==> src/rtl/vga_pkg.sv <==
// Shared VGA-side definitions: default widths, reserved colours and sprite orientation codes.
package vga_pkg;

    localparam int COL_W_DEF = 10;
    localparam int ROW_W_DEF = 9;
    localparam int CLR_W_DEF = 12;

    localparam logic [11:0] WALL_CLR_DEF = 12'hfff;
    localparam logic [11:0] BG_CLR_DEF   = 12'h000;
    localparam logic [11:0] KEY_CLR_DEF  = 12'h000;

    typedef enum logic [1:0] {
        ORI_T  = 2'b00,
        ORI_TF = 2'b01,
        ORI_N  = 2'b10,
        ORI_M  = 2'b11
    } ori_e;

endpackage

==> src/rtl/spr_addr_gen.sv <==
// One sprite's S1 stage: hit test against the shadowed position and texel address
// generation for the four orientations; the address holds while the sprite is missed.
module spr_addr_gen
    import vga_pkg::*;
#(
    parameter int COL_W    = COL_W_DEF,
    parameter int ROW_W    = ROW_W_DEF,
    parameter int SPR_SIZE = 32,
    parameter int AW       = $clog2(SPR_SIZE * SPR_SIZE)
) (
    input  logic             clk,
    input  logic             rst,
    input  logic             pix_en,
    input  logic [COL_W-1:0] col,
    input  logic [ROW_W-1:0] row,
    input  logic [COL_W-1:0] x,
    input  logic [ROW_W-1:0] y,
    input  logic [1:0]       orient,
    input  logic             vis,
    output logic             hit_q,
    output logic [AW-1:0]    addr_q
);
    localparam int LG = $clog2(SPR_SIZE);
    localparam logic [LG-1:0] M = LG'(SPR_SIZE - 1);

    logic [COL_W:0] dx;
    logic [ROW_W:0] dy;
    logic [LG-1:0]  u, v;
    logic           hit_n, hit_d;
    logic [AW-1:0]  addr_n, addr_d;

    always_comb begin
        // one extra bit keeps col<x negative instead of wrapping into the box
        dx    = {1'b0, col} - {1'b0, x};
        dy    = {1'b0, row} - {1'b0, y};
        u     = dx[LG-1:0];
        v     = dy[LG-1:0];
        hit_n = vis && (dx[COL_W:LG] == '0) && (dy[ROW_W:LG] == '0);
        case (ori_e'(orient))
            ORI_T:   addr_n = {u, v};
            ORI_TF:  addr_n = {u, M - v};
            ORI_N:   addr_n = {v, u};
            ORI_M:   addr_n = {v, M - u};
            default: addr_n = {v, u};
        endcase
        hit_d  = pix_en ? hit_n : hit_q;
        addr_d = (pix_en && hit_n) ? addr_n : addr_q;
    end

    always_ff @(posedge clk or posedge rst) begin
        if (rst) begin
            hit_q  <= 1'b0;
            addr_q <= '0;
        end else begin
            hit_q  <= hit_d;
            addr_q <= addr_d;
        end
    end

endmodule

==> src/rtl/sprite_compositor.sv <==
// Two-stage sprite/wall/background compositor with frame-latched sprite shadows.
// Define SPR_COLLIDE_EN to build the sprite-0 collision accumulator behind collide.
module sprite_compositor
    import vga_pkg::*;
#(
    parameter int NUM_SPR  = 4,
    parameter int SPR_SIZE = 32,
    parameter int COL_W    = COL_W_DEF,
    parameter int ROW_W    = ROW_W_DEF,
    parameter int CLR_W    = CLR_W_DEF,
    parameter logic [CLR_W-1:0] KEY_CLR  = KEY_CLR_DEF,
    parameter logic [CLR_W-1:0] WALL_CLR = WALL_CLR_DEF,
    parameter logic [CLR_W-1:0] BG_CLR   = BG_CLR_DEF,
    localparam int AW = $clog2(SPR_SIZE * SPR_SIZE)
) (
    input  logic                     clk,
    input  logic                     rst,
    input  logic                     pix_en,
    input  logic                     frame_start,
    input  logic [COL_W-1:0]         col_addr,
    input  logic [ROW_W-1:0]         row_addr,
    input  logic                     is_wall,
    input  logic [NUM_SPR*COL_W-1:0] spr_x,
    input  logic [NUM_SPR*ROW_W-1:0] spr_y,
    input  logic [NUM_SPR*2-1:0]     spr_orient,
    input  logic [NUM_SPR-1:0]       spr_vis,
    output logic [NUM_SPR*AW-1:0]    rom_addr,
    input  logic [NUM_SPR*CLR_W-1:0] rom_data,
    output logic [CLR_W-1:0]         pix_color,
    output logic                     pix_valid,
    output logic                     collide
);
    logic [NUM_SPR*COL_W-1:0] sh_x_q, sh_x_d;
    logic [NUM_SPR*ROW_W-1:0] sh_y_q, sh_y_d;
    logic [NUM_SPR*2-1:0]     sh_ori_q, sh_ori_d;
    logic [NUM_SPR-1:0]       sh_vis_q, sh_vis_d;

    logic [NUM_SPR-1:0] hit_q;
    logic               wall_q, wall_d;
    logic               s1_vld_q, s1_vld_d;
    logic [NUM_SPR-1:0] opq;
    logic [CLR_W-1:0]   sel_clr;
    logic [CLR_W-1:0]   pix_color_q, pix_color_d;
    logic               pix_valid_q, pix_valid_d;

    // Sprite state is latched only at frame start so a frame never tears.
    always_comb begin
        sh_x_d   = sh_x_q;
        sh_y_d   = sh_y_q;
        sh_ori_d = sh_ori_q;
        sh_vis_d = sh_vis_q;
        if (frame_start) begin
            sh_x_d   = spr_x;
            sh_y_d   = spr_y;
            sh_ori_d = spr_orient;
            sh_vis_d = spr_vis;
        end
    end

    always_ff @(posedge clk or posedge rst) begin
        if (rst) begin
            sh_x_q   <= '0;
            sh_y_q   <= '0;
            sh_ori_q <= '0;
            sh_vis_q <= '0;
        end else begin
            sh_x_q   <= sh_x_d;
            sh_y_q   <= sh_y_d;
            sh_ori_q <= sh_ori_d;
            sh_vis_q <= sh_vis_d;
        end
    end

    for (genvar i = 0; i < NUM_SPR; i++) begin : g_spr
        spr_addr_gen #(
            .COL_W    (COL_W),
            .ROW_W    (ROW_W),
            .SPR_SIZE (SPR_SIZE),
            .AW       (AW)
        ) u_addr (
            .clk    (clk),
            .rst    (rst),
            .pix_en (pix_en),
            .col    (col_addr),
            .row    (row_addr),
            .x      (sh_x_q[i*COL_W +: COL_W]),
            .y      (sh_y_q[i*ROW_W +: ROW_W]),
            .orient (sh_ori_q[i*2 +: 2]),
            .vis    (sh_vis_q[i]),
            .hit_q  (hit_q[i]),
            .addr_q (rom_addr[i*AW +: AW])
        );
    end

    always_comb begin
        wall_d   = pix_en ? is_wall : wall_q;
        s1_vld_d = pix_en ? 1'b1 : s1_vld_q;
    end

    always_comb begin
        opq = '0;
        for (int i = 0; i < NUM_SPR; i++)
            opq[i] = hit_q[i] && (rom_data[i*CLR_W +: CLR_W] != KEY_CLR);
        sel_clr = BG_CLR;
        // walk from the lowest priority up so sprite 0 lands last and wins
        for (int i = NUM_SPR - 1; i >= 0; i--)
            if (opq[i]) sel_clr = rom_data[i*CLR_W +: CLR_W];
        if (wall_q) sel_clr = WALL_CLR;
        pix_color_d = pix_en ? sel_clr : pix_color_q;
        pix_valid_d = pix_en && s1_vld_q;
    end

    always_ff @(posedge clk or posedge rst) begin
        if (rst) begin
            wall_q      <= 1'b0;
            s1_vld_q    <= 1'b0;
            pix_color_q <= BG_CLR;
            pix_valid_q <= 1'b0;
        end else begin
            wall_q      <= wall_d;
            s1_vld_q    <= s1_vld_d;
            pix_color_q <= pix_color_d;
            pix_valid_q <= pix_valid_d;
        end
    end

    assign pix_color = pix_color_q;
    assign pix_valid = pix_valid_q;

`ifdef SPR_COLLIDE_EN
    logic acc_q, acc_d, collide_q, collide_d, hit_now;

    // A hit landing on the frame_start cycle seeds the new frame's accumulator.
    always_comb begin
        hit_now   = pix_en && opq[0] && (|opq[NUM_SPR-1:1]);
        acc_d     = acc_q | hit_now;
        collide_d = collide_q;
        if (frame_start) begin
            collide_d = acc_q;
            acc_d     = hit_now;
        end
    end

    always_ff @(posedge clk or posedge rst) begin
        if (rst) begin
            acc_q     <= 1'b0;
            collide_q <= 1'b0;
        end else begin
            acc_q     <= acc_d;
            collide_q <= collide_d;
        end
    end

    assign collide = collide_q;
`else
    assign collide = 1'b0;
`endif

endmodule

==> config.mk <==
export PLATFORM = ihp-sg13g2
export DESIGN_NAME = sprite_compositor
export DESIGN_NICKNAME = d
export VERILOG_FILES = /design/src/rtl/vga_pkg.sv /design/src/rtl/spr_addr_gen.sv /design/src/rtl/sprite_compositor.sv
export SDC_FILE = /design/constraint.sdc
export NUM_CORES = 1
export LEC_CHECK = 0
export BUFFER_PORTS_ARGS = -buffer_cell sg13g2_buf_2
export CAP_MARGIN = 20
export CORE_MARGIN = 20
export CORE_UTILIZATION = 60
export CTS_BUF_LIST = sg13g2_buf_8 sg13g2_buf_16
export DETAILED_ROUTE_END_ITERATION = 6
export PLACE_DENSITY_LB_ADDON = 0.05
export SYNTH_ARGS = -nofsm -noshare
export SYNTH_HDL_FRONTEND = slang
export SYNTH_SLANG_ARGS = --single-unit
==> constraint.sdc <==
create_clock -name clk -period 5.1 [get_ports clk]
set_input_delay 0.51 -clock clk [delete_from_list [all_inputs] [get_ports clk]]
set_output_delay 0.51 -clock clk [all_outputs]
set_load 0.02 [all_outputs]
==> impl_metrics.csv, run 1 <==
group,metric,value,unit
run_status,status,"complete, but fails checks",
run_status,violations,"fanout limit",
floorplan,fp.dieH,209.8,um
route,drt_iter0_markers,501,
clock_tree,cts_tree,"built",
synthesis,ys_seq_elements,147,
timing,drv_slew,0,
clock_tree,cts.reportedPaths.clkPinSlew,0.03,ns
grt,overflow,0,
route,wire_per_inst,28.46,um
floorplan,tapCellCount,0,
floorplan,dieArea,0.04402,mm2
grt,grt_max_degree,17,
place,dp_slack,2.070,ns
route,detail-route-antenna-nets,0,
grt,grt_pass1_wl,59310,um
clock_tree,cts-root-buf,"buf_8",
timing,max_freq,377.9,MHz
synthesis,seq_area_frac_synth,41.62,%
clock_tree,cts_buffers,49,
synthesis,synthTopCellsByArea,"dfrbpq_1, mux2_1, xnor2_1",
place,port_buffers,212,
route,firstDrtPassIters,5,
critical_path,cp-start-kind,"input pin",
critical_path,cp-end-kind,"register",
timing,rsz0062_at_grt,"no",
synthesis,avgSynthCellArea,15.95,um2
synthesis,synth_cells,1085,
timing,drv_fanout,1,
finish,nFillCells,1277,
floorplan,core,0.02818,mm2
timing,tns,0,ns
place,dp_hpwl,31980,um
synthesis,syn_nets,1245,
grt,track_usage,11.70,%
place,placed_area,0.01909,mm2
floorplan,chipWidth,209.8,um
power_and_ir_drop,ir_drop,0.005207,V
finish,final_util,73.35,%
timing,finalHoldViolCount,0,
timing,fin_crit_sh,51.88,%
route,drcViolationCount,0,
finish,syn2layout_area_growth,19.46,%
timing,worst_pin_slew,0.4336,ns
floorplan,ios,214,
synthesis,yosys_warnings,1,
run,max-cap-violations,0,
floorplan,initial_utilization,61.40,%
synthesis,ys.flop_type,"dfrbpq_1",
synthesis,syn-cell-area,0.01730,mm2
clock_tree,cts_max_path_buffers,3,
timing,fin_skew,0.008991,ns
critical_path,critPathArrivalTime,2.89,ns
synthesis,synth_common_cells,"dfrbpq_1, mux2_1, nand2_1, o21ai_1, nor2_1",
synthesis,synth_top_cell_by_area,"dfrbpq_1",
min_path,min_path_type,"reg -> reg",
synthesis,synth_top_area_share,41.62,%
place,gp_congestion,0.6359,
clock_tree,cts_setup_buffers,0,
finish,final_cells,1371,
route,viasPerCell,6.324,
timing,setup_viol,0,
power_and_ir_drop,total_power,3.585,mW
timing,period_minus_slack,2.646,ns
grt,first_global_vias,8621,
clock_tree,clock_latency,0.37,ns
power_and_ir_drop,power_leakage,619.9,nW
critical_path,criticalPathCategory,"in -> reg",
clock_tree,cts_htree_levels,5,
synthesis,synth_cell_types,35,
clock_tree,postCtsHoldBufs,0,
route,num_vias,8670,
critical_path,critical_path_required,5.35,ns
place,place_inst,1309,
clock_tree,cts-resized-gates,0,
clock_tree,cts.sinks,147,
finish,drive_above_1_share,19.99,%
route,wl,39010,um
finish,n_antenna_cell,0,
finish,fin_nets,1520,
timing,fin_ws,2.454,ns
finish,stdcell_area,0.02067,mm2
synthesis,synthMostInstantiatedCell,"dfrbpq_1",
critical_path,worstPathMaxFanout,8,
timing,slew_headroom,82.71,%
grt,antenna_found_initial,0,
timing,whs,0.2706,ns
power_and_ir_drop,p_per_area,173.4,mW/mm2
floorplan,rows,44,
[cell usage in the layout, fill, tap and decap left out, drive strengths merged]
cell | Yosys | routed
inv | 45 | 58
tielo | 1 | 1
nand3b | 7 | 7
nor4 | 23 | 23
xnor2 | 65 | 65
nor2b | 35 | 35
buf | 70 | 343
and2 | 14 | 14
o21ai | 104 | 104
nand4 | 9 | 9
or4 | 3 | 3
and3 | 5 | 5
xor2 | 30 | 30
nand2b | 53 | 53
a21oi | 72 | 72
a221oi | 29 | 29
a22oi | 14 | 14
dfrbpq | 147 | 147
nand3 | 15 | 15
nand2 | 104 | 104
nor3 | 23 | 23
a21o | 13 | 13
nor2 | 83 | 83
or2 | 3 | 3
mux2 | 118 | 118
[per-layer routing]
layer,vias to the layer above,wire length [um],global-route usage (%)
Metal2,4004,19610,29.01
Metal3,245,17700,18.72
Metal5,-,0,0
Metal1,4421,-,-
Metal4,0,1707,0.2210
[logic make-up after synthesis]
kind of cell / share of synthesized area (%)
and+or+nand+nor: 18.81
AOI/OAI and AO/OA: 13.53
DFF: 41.62
muxes: 12.40
buffers and inverters: 5.631
xor gates and xnor gates: 7.970
other: 0.04195
[worst max-delay path, stage by stage]
cell,delay (ns)
buf_2,0.10
buf_1,0.15
nor2b_1,0.12
a221oi_1,0.18
o21ai_1,0.14
a221oi_1,0.29
nor2_1,0.08
o21ai_1,0.18
mux2_2,0.22
o21ai_1,0.07
nand4_1,0.40
buf_1,0.27
mux2_1,0.18
[cell type report]
cell class,instances,area [um2],area share (%)
Clock buffer,49,1504,7.277
Clock inverter,13,70.76,0.3423
Timing Repair Buffer,294,2518,12.18
Tie cell,1,7.258,0.03511
Multi-Input combinational cell,822,9119,44.12
Inverter,45,248.6,1.203
Sequential cell,147,7201,34.84
[state kept, by name (all words and copies together) (netlist names), 4 cells and up]
| signal | flops |
|---|---|
| g_spr.u_addr.addr_q | 40 |
| sh_x_q | 40 |
| sh_y_q | 36 |
| pix_color | 12 |
| sh_ori_q | 8 |
| g_spr.u_addr.hit_q | 4 |
| sh_vis_q | 4 |
[where the power goes]
part / switching, mW / internal, mW
Sequential: 0.0595 / 1.65
Clock: 0.413 / 0.937
Combinational: 0.284 / 0.242
[path summary, 6_finish.rpt]
| kind | start | endpoint | slack (ns) | cells past startpoint |
|---|---|---|---|---|
| max in group asynchronous | rst | sh_x_q[16]$_DFFE_PP0P_ | 3.52 | 7 |
| min in group asynchronous | rst | g_spr[0].u_addr.addr_q[7]$_DFFE_PP0P_ | 0.46 | 2 |
| min | s1_vld_q$_DFFE_PP0P_ | pix_valid$_DFF_PP0_ | 0.27 | 1 |
| max | row_addr[1] | g_spr[2].u_addr.addr_q[3]$_DFFE_PP0P_ | 2.45 | 13 |
| max reg2reg | sh_y_q[28]$_DFFE_PP0P_ | g_spr[3].u_addr.addr_q[5]$_DFFE_PP0P_ | 2.52 | 11 |
| min reg2reg | s1_vld_q$_DFFE_PP0P_ | pix_valid$_DFF_PP0_ | 0.27 | 1 |
Power figures use the tool's default switching activity.
==> inputs of run 2 (changes only) <==
--- a/config.mk
+++ b/config.mk
@@ -8,7 +8,7 @@
 export BUFFER_PORTS_ARGS = -buffer_cell sg13g2_buf_2
 export CAP_MARGIN = 20
 export CORE_MARGIN = 20
-export CORE_UTILIZATION = 60
+export CORE_UTILIZATION = 57
 export CTS_BUF_LIST = sg13g2_buf_8 sg13g2_buf_16
 export DETAILED_ROUTE_END_ITERATION = 6
 export PLACE_DENSITY_LB_ADDON = 0.05
==> constraint.sdc (replaced) <==
create_clock -name clk -period 2.72 [get_ports clk]
set_input_delay 0.272 -clock clk [delete_from_list [all_inputs] [get_ports clk]]
set_output_delay 0.272 -clock clk [all_outputs]
set_load 0.02 [all_outputs]
==> impl_metrics.csv, run 2 (synthesis gave the netlist of run 1 again) <==
group,metric,value,unit
run_status,status,"complete, but fails checks",
run_status,violations,"fanout limit",
finish,final_cell_mix,"buf_2, dfrbpq_1, mux2_1, nand2_1, o21ai_1",
timing,tns,0,ns
grt,first_global_vias,8681,
route,wire_per_inst,28.46,um
grt,track_usage,11.23,%
critical_path,critPathArrivalTime,2.60,ns
timing,drv_fanout,1,
clock_tree,cts.reportedPaths.clkPinSlew,0.03,ns
clock_tree,cts_buffers,49,
power_and_ir_drop,power_frac_seq,47.5,%
critical_path,criticalPathCategory,"reg -> reg",
finish,fin_nets,1526,
power_and_ir_drop,switching_share,21.33,%
clock_tree,cts_max_path_buffers,3,
clock_tree,cts_tree,"built",
min_path,min_path_type,"in -> reg",
finish,multi_input_area,0.009119,mm2
critical_path,r2r_slack,0.37,ns
floorplan,core,0.02956,mm2
finish,ff_latch_area,0.007201,mm2
timing,rsz0062_at_grt,"no",
finish,syn2layout_area_growth,19.83,%
place,dp_slack,0.1114,ns
finish,nFillCells,1450,
floorplan,rows,45,
critical_path,worstPathMaxFanout,7,
floorplan,ios,214,
grt,grt_max_degree,17,
route,viasPerCell,6.199,
timing,fin_skew,0.01074,ns
clock_tree,cts-resized-gates,0,
timing,fin_crit_sh,86.27,%
finish,largest_registers,"g_spr.u_addr.addr_q (40), sh_x_q (40), sh_y_q (36)",
route,wl,39190,um
power_and_ir_drop,power_leakage,688.0,nW
timing,drv_slew,0,
power_and_ir_drop,clkPwrFrac,37.9,%
timing,setup_viol,0,
floorplan,tapCellCount,0,
clock_tree,cts-root-buf,"buf_8",
timing,finalHoldViolCount,0,
power_and_ir_drop,p_int,5.304,mW
route,num_vias,8536,
route,drt_iter0_markers,463,
timing,slew_headroom,81.15,%
power_and_ir_drop,ir_drop,0.01608,V
clock_tree,postCtsHoldBufs,0,
route,detail-route-antenna-nets,0,
place,gp_congestion,0.5554,
clock_tree,clock_latency,0.38,ns
timing,period_minus_slack,2.347,ns
timing,worst_pin_slew,0.4726,ns
clock_tree,cts.sinks,147,
critical_path,cp-start-kind,"register",
timing,max_freq,426.1,MHz
route,firstDrtPassIters,4,
critical_path,cp-end-kind,"register",
run,max-cap-violations,0,
place,dp_hpwl,31940,um
floorplan,initial_utilization,58.54,%
clock_tree,cts_setup_buffers,0,
power_and_ir_drop,comb_power_share,14.6,%
route,drcViolationCount,0,
finish,final_common_cell,"buf_2",
grt,overflow,0,
finish,drive_above_1_share,20.26,%
finish,n_antenna_cell,0,
grt,antenna_found_initial,0,
place,port_buffers,212,
floorplan,chipWidth,214.2,um
power_and_ir_drop,p_per_area,325.2,mW/mm2
clock_tree,cts_htree_levels,5,
timing,fin_ws,0.3733,ns
critical_path,critical_path_required,2.98,ns
power_and_ir_drop,switchingPower,1.438,mW
floorplan,dieArea,0.04589,mm2
timing,whs,0.05380,ns
floorplan,fp.dieH,214.2,um
grt,grt_pass1_wl,58690,um
[run 2: final timing paths]
kind	from	to	depth (start not counted)
max in group asynchronous	rst	sh_x_q[34]$_DFFE_PP0P_	5
setup reg to reg	sh_y_q[27]$_DFFE_PP0P_	g_spr[3].u_addr.addr_q[1]$_DFFE_PP0P_	11
hold reg to reg	s1_vld_q$_DFFE_PP0P_	pix_valid$_DFF_PP0_	1
hold / removal	spr_orient[7]	sh_ori_q[7]$_DFFE_PP0P_	3
setup / recovery	sh_y_q[27]$_DFFE_PP0P_	g_spr[3].u_addr.addr_q[1]$_DFFE_PP0P_	11
min in group asynchronous	rst	g_spr[2].u_addr.addr_q[6]$_DFFE_PP0P_	3
[run 2: critical path: stages (launching register included)]
cell	delay (ns)
dfrbpq_1	0.20
nor2b_2	0.11
a221oi_1	0.22
o21ai_1	0.14
a221oi_1	0.33
a21oi_1	0.14
o21ai_1	0.14
xnor2_1	0.12
nor4_1	0.19
nand4_1	0.32
buf_4	0.18
mux2_1	0.14
[run 2: per-layer routing]
metal   track usage, %  routed length, um
Metal5               0                  0
Metal3           18.32              18030
Metal2           27.38              19870
Metal4          0.1846               1292
[run 2: final cells by class]
cell class / count / area share (%)
Timing Repair Buffer: 300 / 12.44
Sequential cell: 147 / 34.73
Multi-Input combinational cell: 822 / 43.98
Tie cell: 1 / 0.03500
Clock inverter: 13 / 0.3413
Clock buffer: 49 / 7.255
Inverter: 45 / 1.208
[run 2: through the flow]
stage          total power, mW  utilization [%]  std cells  area (um2)
2_1_floorplan            3.901                -       1085       17300
3_3_place_gp             4.188            64.82       1315       19160
3_5_place_dp             4.203            64.82       1315       19160
4_1_cts                  6.751            70.15       1377       20730
5_1_grt                  6.981            70.15       1377       20730
6_report                 6.742            70.15       1377       20730
[run 2: power by group through the flow]
stage / Combinational, mW / Clock, mW / Sequential (mW)
global placement: 0.969 / 0 / 3.22
detailed placement: 0.981 / 0 / 3.22
floorplan: 0.698 / 0 / 3.20
finish: 0.986 / 2.56 / 3.20
CTS: 0.987 / 2.56 / 3.20
global route: 1.08 / 2.68 / 3.22
